**config.mk**
```make
export PLATFORM = asap7
export DESIGN_NAME = uart_tx_buffered
export DESIGN_NICKNAME = d
export VERILOG_FILES = /design/src/rtl/uart_tx_buffered.sv
export SDC_FILE = /design/constraint.sdc
export NUM_CORES = 1
export LEC_CHECK = 0
export BUFFER_PORTS_ARGS = -buffer_cell BUFx2_ASAP7_75t_R
export CORE_ASPECT_RATIO = 1.4
export CORE_MARGIN = 2.5
export CORE_UTILIZATION = 55
export CORNER = BC
export CTS_CLUSTER_SIZE = 28
export DETAILED_ROUTE_END_ITERATION = 6
export PLACE_DENSITY = 0.84
export SYNTH_ARGS = -nofsm -noshare
export SYNTH_HDL_FRONTEND = slang
export SYNTH_SLANG_ARGS = --single-unit
```
**constraint.sdc**
```tcl
# times in ps, capacitances in fF
create_clock -name clk_i -period 360 [get_ports clk_i]
set_input_delay 72 -clock clk_i [delete_from_list [all_inputs] [get_ports clk_i]]
set_output_delay 72 -clock clk_i [all_outputs]
set_load 0.5 [all_outputs]
```
**src/rtl/uart_tx_buffered.sv**
```systemverilog
// ---------------------------------------------------------------------------
// uart_tx_buffered
//
// Memory-mapped UART transmitter with a TX FIFO. Software pushes bytes into
// TXDATA; the frame FSM drains the FIFO and sends frames back-to-back with no
// idle gap between them. Frame format is start bit, DATA_BITS payload bits
// (LSB first), an optional parity bit and one or two stop bits.
//
// Ports
//   clk_i    : clock, all state updates on the rising edge
//   rst_i    : synchronous active-high reset
//   cs_i     : peripheral select
//   we_i     : write strobe, qualified by cs_i
//   addr_i   : word offset (0 TXDATA, 1 STATUS, 2 CTRL, 3 reserved)
//   wdata_i  : write data
//   rdata_o  : combinational read data, zero unless a read is selected
//   tx_o     : registered serial line, idle high
//   busy_o   : frame FSM is not idle
//   irq_o    : transmit-done interrupt (irq_en & FIFO empty & ~busy)
//
// Register map
//   TXDATA W : push wdata_i[DATA_BITS-1:0]; reads 0
//   STATUS R : [0] full [1] empty [2] busy [3] overflow [15:8] count
//          W : wdata_i[3]=1 clears the sticky overflow flag
//   CTRL  RW : [0] irq_en
// ---------------------------------------------------------------------------
module uart_tx_buffered #(
   parameter int DW         = 32,
   parameter int CLOCK_FREQ = 100000000,
   parameter int BAUD_RATE  = 9600,
   parameter int DATA_BITS  = 8,
   parameter int FIFO_DEPTH = 8,
   parameter int PARITY_EN  = 0,
   parameter int PARITY_ODD = 0,
   parameter int STOP_BITS  = 1
) (
   input  logic          clk_i,
   input  logic          rst_i,
   input  logic          cs_i,
   input  logic          we_i,
   input  logic [1:0]    addr_i,
   input  logic [DW-1:0] wdata_i,
   output logic [DW-1:0] rdata_o,
   output logic          tx_o,
   output logic          busy_o,
   output logic          irq_o
);

   localparam int DIVISOR = CLOCK_FREQ / BAUD_RATE;
   localparam int BAUD_W  = $clog2(DIVISOR);
   localparam int PTR_W   = $clog2(FIFO_DEPTH);
   localparam int CNT_W   = PTR_W + 1;
   localparam int BIT_W   = $clog2(DATA_BITS);

   localparam logic [BAUD_W-1:0] BAUD_LAST = BAUD_W'(DIVISOR - 1);
   localparam logic [BIT_W-1:0]  BIT_LAST  = BIT_W'(DATA_BITS - 1);
   localparam logic [CNT_W-1:0]  CNT_FULL  = CNT_W'(FIFO_DEPTH);

   typedef enum logic [2:0] {
      S_IDLE   = 3'd0,
      S_START  = 3'd1,
      S_DATA   = 3'd2,
      S_PARITY = 3'd3,
      S_STOP   = 3'd4
   } state_t;

   // ------------------------------------------------------------------
   // Bus decode
   // ------------------------------------------------------------------
   logic wr_txdata;
   logic wr_status;
   logic wr_ctrl;

   assign wr_txdata = cs_i & we_i & (addr_i == 2'd0);
   assign wr_status = cs_i & we_i & (addr_i == 2'd1);
   assign wr_ctrl   = cs_i & we_i & (addr_i == 2'd2);

   // Upper write-data bits have no register behind them.
   logic unused_wdata;
   assign unused_wdata = &{1'b0, wdata_i};

   // ------------------------------------------------------------------
   // FIFO storage and control
   // ------------------------------------------------------------------
   logic [DATA_BITS-1:0] fifo_mem [FIFO_DEPTH];
   logic [PTR_W-1:0]     wr_ptr_reg;
   logic [PTR_W-1:0]     rd_ptr_reg;
   logic [CNT_W-1:0]     count_reg;
   logic                 overflow_reg;
   logic                 irq_en_reg;

   logic                 fifo_full;
   logic                 fifo_empty;
   logic                 pop;
   logic                 push_ok;
   logic                 overflow_evt;
   logic [DATA_BITS-1:0] head_data;

   assign fifo_full  = (count_reg == CNT_FULL);
   assign fifo_empty = (count_reg == '0);
   assign head_data  = fifo_mem[rd_ptr_reg];

   // A pop in the same cycle frees a slot, so a push to a full FIFO is
   // still accepted then; only an unrelieved full push is dropped.
   assign push_ok      = wr_txdata & (~fifo_full | pop);
   assign overflow_evt = wr_txdata & fifo_full & ~pop;

   always_ff @(posedge clk_i) begin
      if (push_ok) begin
         fifo_mem[wr_ptr_reg] <= wdata_i[DATA_BITS-1:0];
      end
   end

   always_ff @(posedge clk_i) begin
      if (rst_i) begin
         wr_ptr_reg   <= '0;
         rd_ptr_reg   <= '0;
         count_reg    <= '0;
         overflow_reg <= 1'b0;
         irq_en_reg   <= 1'b0;
      end else begin
         if (push_ok) begin
            wr_ptr_reg <= wr_ptr_reg + PTR_W'(1);
         end
         if (pop) begin
            rd_ptr_reg <= rd_ptr_reg + PTR_W'(1);
         end
         case ({push_ok, pop})
            2'b10:   count_reg <= count_reg + CNT_W'(1);
            2'b01:   count_reg <= count_reg - CNT_W'(1);
            default: count_reg <= count_reg;
         endcase
         if (wr_status && wdata_i[3]) begin
            overflow_reg <= 1'b0;
         end else if (overflow_evt) begin
            overflow_reg <= 1'b1;
         end
         if (wr_ctrl) begin
            irq_en_reg <= wdata_i[0];
         end
      end
   end

   // ------------------------------------------------------------------
   // Frame FSM: state register
   // ------------------------------------------------------------------
   state_t               state_reg,    state_next;
   logic [BAUD_W-1:0]    baud_cnt_reg, baud_cnt_next;
   logic [BIT_W-1:0]     bit_idx_reg,  bit_idx_next;
   logic                 stop_idx_reg, stop_idx_next;
   logic [DATA_BITS-1:0] shift_reg,    shift_next;
   logic [DATA_BITS-1:0] frame_reg,    frame_next;
   logic                 tx_reg,       tx_next;

   always_ff @(posedge clk_i) begin
      if (rst_i) begin
         state_reg    <= S_IDLE;
         baud_cnt_reg <= '0;
         bit_idx_reg  <= '0;
         stop_idx_reg <= 1'b0;
         shift_reg    <= '0;
         frame_reg    <= '0;
         tx_reg       <= 1'b1;
      end else begin
         state_reg    <= state_next;
         baud_cnt_reg <= baud_cnt_next;
         bit_idx_reg  <= bit_idx_next;
         stop_idx_reg <= stop_idx_next;
         shift_reg    <= shift_next;
         frame_reg    <= frame_next;
         tx_reg       <= tx_next;
      end
   end

   // ------------------------------------------------------------------
   // Frame FSM: next-state logic
   // ------------------------------------------------------------------
   logic bit_end;
   logic stop_last;

   assign bit_end   = (baud_cnt_reg == BAUD_LAST);
   assign stop_last = (STOP_BITS == 1) ? 1'b1 : stop_idx_reg;

   always_comb begin
      state_next    = state_reg;
      baud_cnt_next = baud_cnt_reg + BAUD_W'(1);
      bit_idx_next  = bit_idx_reg;
      stop_idx_next = stop_idx_reg;
      shift_next    = shift_reg;
      frame_next    = frame_reg;
      pop           = 1'b0;

      case (state_reg)
         S_IDLE: begin
            baud_cnt_next = '0;
            if (!fifo_empty) begin
               pop        = 1'b1;
               shift_next = head_data;
               frame_next = head_data;
               state_next = S_START;
            end
         end
         S_START: begin
            if (bit_end) begin
               baud_cnt_next = '0;
               bit_idx_next  = '0;
               state_next    = S_DATA;
            end
         end
         S_DATA: begin
            if (bit_end) begin
               baud_cnt_next = '0;
               if (bit_idx_reg == BIT_LAST) begin
                  stop_idx_next = 1'b0;
                  state_next    = (PARITY_EN != 0) ? S_PARITY : S_STOP;
               end else begin
                  bit_idx_next = bit_idx_reg + BIT_W'(1);
                  shift_next   = {1'b0, shift_reg[DATA_BITS-1:1]};
               end
            end
         end
         S_PARITY: begin
            if (bit_end) begin
               baud_cnt_next = '0;
               stop_idx_next = 1'b0;
               state_next    = S_STOP;
            end
         end
         S_STOP: begin
            if (bit_end) begin
               baud_cnt_next = '0;
               if (stop_last) begin
                  // Chain straight into the next frame when data is waiting.
                  if (!fifo_empty) begin
                     pop        = 1'b1;
                     shift_next = head_data;
                     frame_next = head_data;
                     state_next = S_START;
                  end else begin
                     state_next = S_IDLE;
                  end
               end else begin
                  stop_idx_next = 1'b1;
               end
            end
         end
         default: begin
            state_next = S_IDLE;
         end
      endcase
   end

   // ------------------------------------------------------------------
   // Frame FSM: outputs
   // ------------------------------------------------------------------
   logic parity_bit;

   assign parity_bit = (^frame_reg) ^ (PARITY_ODD != 0);

   // The line level is derived from the state being entered so the
   // registered tx_o changes on the same edge as the state does.
   always_comb begin
      tx_next = 1'b1;
      case (state_next)
         S_START:  tx_next = 1'b0;
         S_DATA:   tx_next = shift_next[0];
         S_PARITY: tx_next = parity_bit;
         default:  tx_next = 1'b1;
      endcase
   end

   assign tx_o   = tx_reg;
   assign busy_o = (state_reg != S_IDLE);
   assign irq_o  = irq_en_reg & fifo_empty & ~busy_o;

   // ------------------------------------------------------------------
   // Read path
   // ------------------------------------------------------------------
   logic [7:0]    count_ext;
   logic [DW-1:0] status_word;

   assign count_ext = 8'(count_reg);

   genvar gi;
   generate
      for (gi = 0; gi < DW; gi++) begin : g_status
         if (gi == 0) begin : g_full
            assign status_word[gi] = fifo_full;
         end else if (gi == 1) begin : g_empty
            assign status_word[gi] = fifo_empty;
         end else if (gi == 2) begin : g_busy
            assign status_word[gi] = busy_o;
         end else if (gi == 3) begin : g_ovf
            assign status_word[gi] = overflow_reg;
         end else if (gi >= 8 && gi < 16) begin : g_count
            assign status_word[gi] = count_ext[gi-8];
         end else begin : g_zero
            assign status_word[gi] = 1'b0;
         end
      end
   endgenerate

   always_comb begin
      rdata_o = '0;
      if (cs_i && !we_i) begin
         case (addr_i)
            2'd1:    rdata_o = status_word;
            2'd2:    rdata_o = {{(DW-1){1'b0}}, irq_en_reg};
            default: rdata_o = '0;
         endcase
      end
   end

endmodule

```
==> metrics list, run 1 <==
- The post-route netlist has between 20% and 30% of its cells at a drive strength greater than 1.
- TritonCTS created 17 clock buffers.
* Average via count per standard cell: approximately 7.3
* RSZ-0062 raised after global routing: no
* Total setup violations reported at the end of the flow: 0
* Timing endpoint of the critical path: fifo_mem[2][4]$_DFFE_PP_
* Number of distinct library cell variants in the gate-level netlist after synthesis: 30
- The later pin in the worst-skew pair is clocked with a latency of roughly 63 ps.
* Post-DRT Antenna Nets: 0
- The final critical path takes up between 80 and 90% of the cycle.
* R2R cell count: 7
- DIE AREA: roughly 310 sq um
* Horiz. Die Dim: about 16 microns
* Post-CTS clock slew at the launch and capture registers of the worst setup and hold paths: between 10 and 15 ps
* Worst setup path category: register to register
* Synthesized cell area: about 85 sq um
- Crit path capture type: register
- Worst slew pin tran: roughly 100 ps
* Worst Path Max Fanout: 38
- After detailed routing, the average wire length per cell comes to 2.12 microns.
* Max FFs per register: 64
- After layout, the minimum clock period comes to roughly 300 ps.
* Type of the worst min-delay path: primary input to register
- Fill cells in the final layout number ~730.
* Synthesis-to-finish area growth: 8.73%
- Overall fraction of global-route tracks in use: 6.65%
- Dividing the synthesized area by the synthesized cell count gives between 0.1 and 0.15 sq um.
* Library cell used as clock root buffer: BUFx4_ASAP7_75t_R
* Number of max-slew violations in the final report: 0
* Total number of H-tree levels: 4
* Outcome: complete, no violations
- Post-layout nets: just over 700
* Peak VDD IR: between 0.009 and 0.01 V
* Total Neg Setup Slack: 0 ps
- Max Cap Viol: 0
* Top Ports: 73
- The worst register-to-register path ends at fifo_mem[2][4]$_DFFE_PP_.
* Highest achievable clock rate: 3.27 GHz
- Post-synthesis cell count: around 670
- Number of hold buffers added after CTS: 0
* Worst reg2reg path startpoint: baud_cnt_reg[0]$_SDFF_PP0_
- Largest net degree at the start of global routing: 39
- The initialized floorplan defines 53 standard-cell rows.
- Leakage power figure: about 60 nW
- CTS sink count: around 120
* Commonest cells after routing, fill and taps aside: DFFHQNx1_ASAP7_75t_R, AND3x1_ASAP7_75t_R, INVx1_ASAP7_75t_R
- First DRT Iteration DRCs: 210
- DP Wirelength: between 1000 and 1500 microns
* Worst Skew: 4.43 ps
- Count of port buffers added during placement: 24
- The final layout contains routed wiring with a total length of around 1700 microns.
- Power comes to approximately 1.8 mW.
* Relative slew margins: 68.2%
- The routed layout has ~6000 vias.
- Number of global-route vias before repair: around 5500
* Start point of the critical path: baud_cnt_reg[0]$_SDFF_PP0_
* Synthesis-stage register bit count: between 100 and 150
* Post-CTS Setup Inserts: 0
- Pre-antenna DRT Iters: 4
- Reg-to-reg slack, setup: 54 ps
- Power density cells: between 15000 and 20000 mW/mm^2
* Core box area: between 100 and 150 sq um
* Data required time at the worst endpoint: slightly above 400 ps
* Global-route wire length before repair: 2670 microns
- Initial Util: 57.0%
- For the worst setup path, the data arrival time is between 300 and 400 ps.
- TritonCTS built the clock tree.
- Max clock buf depth: 2
- The count of endpoints failing hold in the final timing report was 0.
* Antenna diode count: 0
* Remaining routing DRC violations: 0
- Summing the sequential cell areas from Yosys gives roughly 40% of the chip area.
* Die extent in y: around 20 microns
- The worst setup path is launched from a register.
- Gp weighted congestion: ~0.55
* Most frequent standard cell in the layout excluding fill and tap cells: DFFHQNx1_ASAP7_75t_R
- Resized Gates After CTS: 0
* GRT overflow: 0
- Warning count from the yosys run: 1
-- worst min-delay path by stage --
stage,start,to,cells past startpoint
6_report,rst_i,count_reg[2]$_SDFFE_PP0P_,2
3_3_place_gp,bit_idx_reg[2]$_SDFFE_PP0P_,bit_idx_reg[2]$_SDFFE_PP0P_,1
4_1_cts,rst_i,count_reg[0]$_SDFFE_PP0P_,2
5_1_grt,rst_i,count_reg[0]$_SDFFE_PP0P_,2
2_1_floorplan,bit_idx_reg[2]$_SDFFE_PP0P_,bit_idx_reg[2]$_SDFFE_PP0P_,1
3_5_place_dp,bit_idx_reg[2]$_SDFFE_PP0P_,bit_idx_reg[2]$_SDFFE_PP0P_,1
-- cell type report --
class / instances / area, sq um / share of cell area (%)
clock buffer: 28 / 5.23 / 5.67
clock inverter: 4 / 0.321 / 0.347
inverter: 67 / 2.93 / 3.17
multi-input combinational: 422 / 43.4 / 46.9
sequential: 116 / 33.8 / 36.6
tap: 106 / 3.09 / 3.35
tie: 24 / 1.05 / 1.14
timing repair buffer: 32 / 2.57 / 2.78
-- worst max-delay path: stages, from the launching register on --
cell and delay (ps):
DFFHQNx1_ASAP7_75t_R 49, OR4x1_ASAP7_75t_R 45, OR5x1_ASAP7_75t_R 47, OAI21x1_ASAP7_75t_R 31, AO21x1_ASAP7_75t_R 23, BUFx6f_ASAP7_75t_R 21
NAND3x1_ASAP7_75t_R 37, AOI21x1_ASAP7_75t_R 17
-- power by group --
| group | leakage [nW] | switching [mW] | internal, mW | total [mW] |
|---|---|---|---|---|
| Sequential | 17.6 | 0.0678 | 0.592 | 0.660 |
| Combinational | 36.7 | 0.265 | 0.286 | 0.552 |
| Clock | 5.10 | 0.209 | 0.401 | 0.610 |
-- layer usage --
metal	up-vias	routed length [microns]	track usage, %	part of all wire [%]
M7	-	0	0	0
M6	0	2	0	0.12
M5	4	54	2.11	3.2
M4	52	137	2.35	8.1
M3	316	935	15.3	55
M2	3197	560	12.1	33
M1	2294	-	-	-
-- cell usage after synthesis --
| cell | instances | area share, % |
|---|---|---|
| XNOR2x2_ASAP7_75t_R | 9 | 1.7 |
| AOI211x1_ASAP7_75t_R | 1 | 0.21 |
| OR4x1_ASAP7_75t_R | 8 | 0.96 |
| BUFx6f_ASAP7_75t_R | 6 | 1.0 |
| AND4x1_ASAP7_75t_R | 36 | 4.3 |
| NAND3x1_ASAP7_75t_R | 5 | 0.94 |
| AND3x1_ASAP7_75t_R | 69 | 7.1 |
| FAx1_ASAP7_75t_R | 1 | 0.24 |
| NOR2x1_ASAP7_75t_R | 30 | 3.1 |
| BUFx2_ASAP7_75t_R | 54 | 4.6 |
| OA21x2_ASAP7_75t_R | 13 | 1.6 |
| OR2x2_ASAP7_75t_R | 3 | 0.31 |
| OA211x2_ASAP7_75t_R | 34 | 4.7 |
| AND2x2_ASAP7_75t_R | 17 | 1.8 |
| DFFHQNx1_ASAP7_75t_R | 116 | 40 |
| OA31x2_ASAP7_75t_R | 6 | 1.5 |
| NAND2x1_ASAP7_75t_R | 52 | 5.4 |
| OR5x1_ASAP7_75t_R | 3 | 0.41 |
| OR3x1_ASAP7_75t_R | 30 | 3.1 |
| INVx1_ASAP7_75t_R | 67 | 3.4 |
| AOI21x1_ASAP7_75t_R | 46 | 6.3 |
| AND5x1_ASAP7_75t_R | 3 | 0.41 |
| TIELOx1_ASAP7_75t_R | 1 | 0.051 |
| AOI221x1_ASAP7_75t_R | 1 | 0.24 |
| MAJx2_ASAP7_75t_R | 1 | 0.15 |
| OAI21x1_ASAP7_75t_R | 11 | 1.5 |
| XOR2x2_ASAP7_75t_R | 6 | 1.1 |
| AO21x1_ASAP7_75t_R | 33 | 3.4 |
| AO32x1_ASAP7_75t_R | 2 | 0.27 |
| AO221x1_ASAP7_75t_R | 2 | 0.34 |
-- cell families (layout without fill, tap and decap cells) --
family,after synthesis,in the layout,synth area share [%]
xor+xnor,15,15,2.83
flops,116,116,39.8
fa+ha+maj,2,2,0.395
simple gates,256,256,27.7
buf+inv,127,131,9.11
other cells,1,24,0.0515
compound gates,149,149,20.1
-- stage by stage --
step | setup slack (ps) | cell area, sq um | hold slack [ps] | instances | util (%)
floorplan | 90.6 | 86.0 | 35.0 | 689 | -
global placement | 75.6 | 86.8 | 36.0 | 767 | 58.2
detailed placement | 71.6 | 86.8 | 36.1 | 767 | 58.2
CTS | 69.2 | 92.4 | 25.4 | 799 | 62.0
global route | 50.2 | 92.4 | 24.1 | 799 | 62.0
finish | 53.7 | 92.4 | 26.5 | 799 | 62.0
(Power assumes the default switching activity.)
==> inputs of run 2 (changes only) <==
- CORE_UTILIZATION: 55 -> 59
- PLACE_DENSITY: 0.84 -> 0.89
- SLEW_MARGIN: not set -> 20
==> run 2 against run 1 <==
Via count fell by 0.19%. Critical path depth unchanged. First-iteration DRC count fell by 24%. Combinational power is 1% lower. Largest power group is now the clock network. Highest routed layer is now M5.
==> metrics list, run 2 (synthesis results as in run 1) <==
- Aggregate routed wire length: 1640 microns (-2.8%)
- The worst max-slew margin expressed relative to the limit came to 68.8% (+0.65 points).
- Number of global-route vias before repair: 5584 (+1.1%)
* Total power: 1.91 mW (+4.6%)
- Antenna diode count: 0 (unchanged)
* Grt M2 use: 12.5% (+0.37 points)
- Number of buffer and inverter stages on the critical path: 1 (unchanged)
* Total number of H-tree levels: 4 (unchanged)
- In this run the critical register-to-register path is captured at fifo_mem[0][1]$_DFFE_PP_.
* Critical Path Source Type: register
- Leakage power figure: 59.9 nW (+0.89%)
- Critical-path cell list: OR4x1 > OR5x1 > OAI21x1 > AO21x1 > BUFx3 > NAND3x1 > AOI21x1
- Hold Crit Endpoint: count_reg[0]$_SDFFE_PP0P_
* Worst reg2reg path startpoint: baud_cnt_reg[0]$_SDFF_PP0_
- The max-slew violation count came to 0 (unchanged).
- Final clock period utilization by the worst path: 88.1% (+3.0 points)
* First DRT Iteration DRCs: 160 (-24%)
- The worst-margin pin slew is 99.7 ps (-2.10 ps).
* GRT busiest layer: M3
- Total setup violations reported at the end of the flow: 0 (unchanged)
* Fraction of final layout cells with drive strength greater than 1: 21.9% (-0.34 points)
* Initial Util: 61.1% (+4.1 points)
* GRT overflow: 0 (unchanged)
- The worst slack at placement is 55.8 ps (-15.8 ps).
* Source of the worst hold timing path: rst_i
- The worst reg-to-reg path cell count is 7 (unchanged).
- Post-layout nets: 716 (-0.42%)
* Family with the most delay on the worst path: simple AND/OR/NAND/NOR gates
- By startpoint and endpoint, the worst setup path is classified as register to register.
- The post-place instance area is 86.4 sq um (-0.50%).
- The via density per instance was 7.39 (+0.69%).
* RSZ-0062 raised after global routing: no
* Post-CTS Setup Inserts: 0 (unchanged)
- The total number of placement rows was 51 (-3.8%).
- The residual DRC count is 0 (unchanged).
- The number of maximum-capacitance violations came to 0 (unchanged).
- Detail-routed net length per standard cell: 2.07 microns (-1.9%)
- The worst hold path stage count came to 2 (unchanged).
* Overall fraction of global-route tracks in use: 6.90% (+0.25 points)
* Resized Gates After CTS: 0 (unchanged)
- The minimum clock period after layout was 317 ps (+10.7 ps).
- Detailed-route via count: 5852 (-0.19%)
- The flip-flop count of the largest register, all copies and words added was 64 (unchanged).
- The tightest min-delay check is of the primary input to register type.
- Later-pin clock latency in the skew report: 62 ps (about the same)
* M4 track utilization from global routing: 2.18% (-0.18 points)
- Outcome: complete, no violations
* Global-route wire length before repair: 2670 microns (+0.23%)
- DP Wirelength: 1220 microns (-2.3%)
- The number of primary I/O pins is 73 (unchanged).
* Most frequent standard cell in the layout excluding fill and tap cells: DFFHQNx1_ASAP7_75t_R
* Synthesis-to-finish area growth: 9.21%
- Power density cells: 20500 mW/mm^2 (+4.2%)
* Reg-to-reg slack, setup: 43 ps (-11 ps)
* Number of endpoints with negative hold slack in the final report: 0 (unchanged)
- The minimum setup slack in the final design was 43.0 ps (-10.7 ps).
- GR Util M3: 16.3% (+1.0 points)
- STA classifies the critical path endpoint as a register.
- Post-CTS clock slew at the launch and capture registers of the worst setup and hold paths: 10 ps (about the same)
- Worst Path Max Fanout: 38 (unchanged)
* Post-DRT Antenna Nets: 0 (unchanged)
* Largest net degree at the start of global routing: 43 (+10%)
- TritonCTS built the clock tree.
* Peak VDD IR: 0.00898 V (-0.81%)
- The count of hold buffers inserted by post-cts repair was 0 (unchanged).
- DIE AREA: 291 sq um (-4.8%)
- CTS sink count: 116 (unchanged)
- Data required time at the worst endpoint: 407 ps (about the same)
- The total core area came to 139 sq um (-6.8%).
- Slowest CP cell: DFFHQNx1_ASAP7_75t_R
- The clock skew is 4.87 ps (+0.440 ps).
* Arrival time of the worst setup path: 364 ps (+10 ps)
- Pre-antenna DRT Iters: 4 (unchanged)
- Library cell used as clock root buffer: BUFx4_ASAP7_75t_R
* Horiz. Die Dim: 15.1 microns (-2.3%)
- Max clock buf depth: 2 (unchanged)
- The setup TNS came to 0 ps (unchanged).
- The highest cell delay on the worst timing path was 48 ps (about the same).
* Fin Hold WS: 27.7 ps (+1.22 ps)
* Highest achievable clock rate: 3.15 GHz (-3.4%)
* Number of clock buffers inserted by TritonCTS: 17 (unchanged)
* Die extent in y: 19.2 microns (-2.6%)
- The post-route cell area was 92.8 sq um (+0.44%).
- Commonest cells after routing, fill and taps aside: DFFHQNx1_ASAP7_75t_R, AND3x1_ASAP7_75t_R, INVx1_ASAP7_75t_R
- Count of port buffers added during placement: 24 (unchanged)
* Gp weighted congestion: 0.549 (+0.38%)
==> run 2: cell count changes in the layout (fill, tap and decap cells not counted) <==
cell / previous run / this run
INVx5_ASAP7_75t_R: 1 / 0
BUFx24_ASAP7_75t_R: 1 / 3
BUFx6f_ASAP7_75t_R: 2 / 1
BUFx3_ASAP7_75t_R: 6 / 4
BUFx4f_ASAP7_75t_R: 5 / 1
BUFx12_ASAP7_75t_R: 3 / 5
INVx3_ASAP7_75t_R: 3 / 2
BUFx2_ASAP7_75t_R: 26 / 28
==> run 2: how the worst max path moves through the flow <==
stage	cells after the start	endpoint	startpoint
2_1_floorplan	8	count_reg[2]$_SDFFE_PP0P_	baud_cnt_reg[0]$_SDFF_PP0_
3_3_place_gp	7	fifo_mem[1][0]$_DFFE_PP_	baud_cnt_reg[0]$_SDFF_PP0_
3_5_place_dp	7	fifo_mem[1][2]$_DFFE_PP_	baud_cnt_reg[0]$_SDFF_PP0_
4_1_cts	7	fifo_mem[1][2]$_DFFE_PP_	baud_cnt_reg[0]$_SDFF_PP0_
5_1_grt	7	fifo_mem[0][2]$_DFFE_PP_	baud_cnt_reg[0]$_SDFF_PP0_
6_report	7	fifo_mem[0][1]$_DFFE_PP_	baud_cnt_reg[0]$_SDFF_PP0_
==> run 2: where the power goes <==
part           leakage, nW  internal (mW)  switching (mW)
Combinational         36.2          0.284           0.261
Clock                 6.08          0.489           0.207
Sequential            17.6          0.592          0.0720
Total                 59.9           1.37           0.540
==> run 2: metal layers <==
| layer | share of wire [%] | wire [microns] | vias to the layer above |
|---|---|---|---|
| M7 | 0 | 0 | - |
| M6 | 0 | 0 | 0 |
| M5 | 3.8 | 63 | 0 |
| M4 | 7.7 | 127 | 66 |
| M3 | 57 | 937 | 365 |
| M2 | 31 | 515 | 3133 |
| M1 | - | - | 2288 |
==> run 2: worst register-to-register path, stage by stage, from the launching register on <==
cell                  delay, ps
DFFHQNx1_ASAP7_75t_R         48
OR4x1_ASAP7_75t_R            45
OR5x1_ASAP7_75t_R            46
OAI21x1_ASAP7_75t_R          31
AO21x1_ASAP7_75t_R           21
BUFx3_ASAP7_75t_R            34
NAND3x1_ASAP7_75t_R          58
AOI21x1_ASAP7_75t_R          20
==> run 2: per-stage QoR <==
stage / std cells / utilization [%]
floorplan: 689 / -
global placement: 760 / 62.1
detailed placement: 760 / 62.1
CTS: 792 / 66.7
global route: 792 / 66.7
finish: 792 / 66.7
==> run 2: cell type report <==
type / instances / area, sq um
Clock buffer: 30 / 6.25
Clock inverter: 2 / 0.146
Fill cell: 584 / 46.2
Inverter: 67 / 2.93
Multi-Input combinational cell: 422 / 43.4
Sequential cell: 116 / 33.8
Tap cell: 102 / 2.97
Tie cell: 24 / 1.05
Timing Repair Buffer: 29 / 2.25
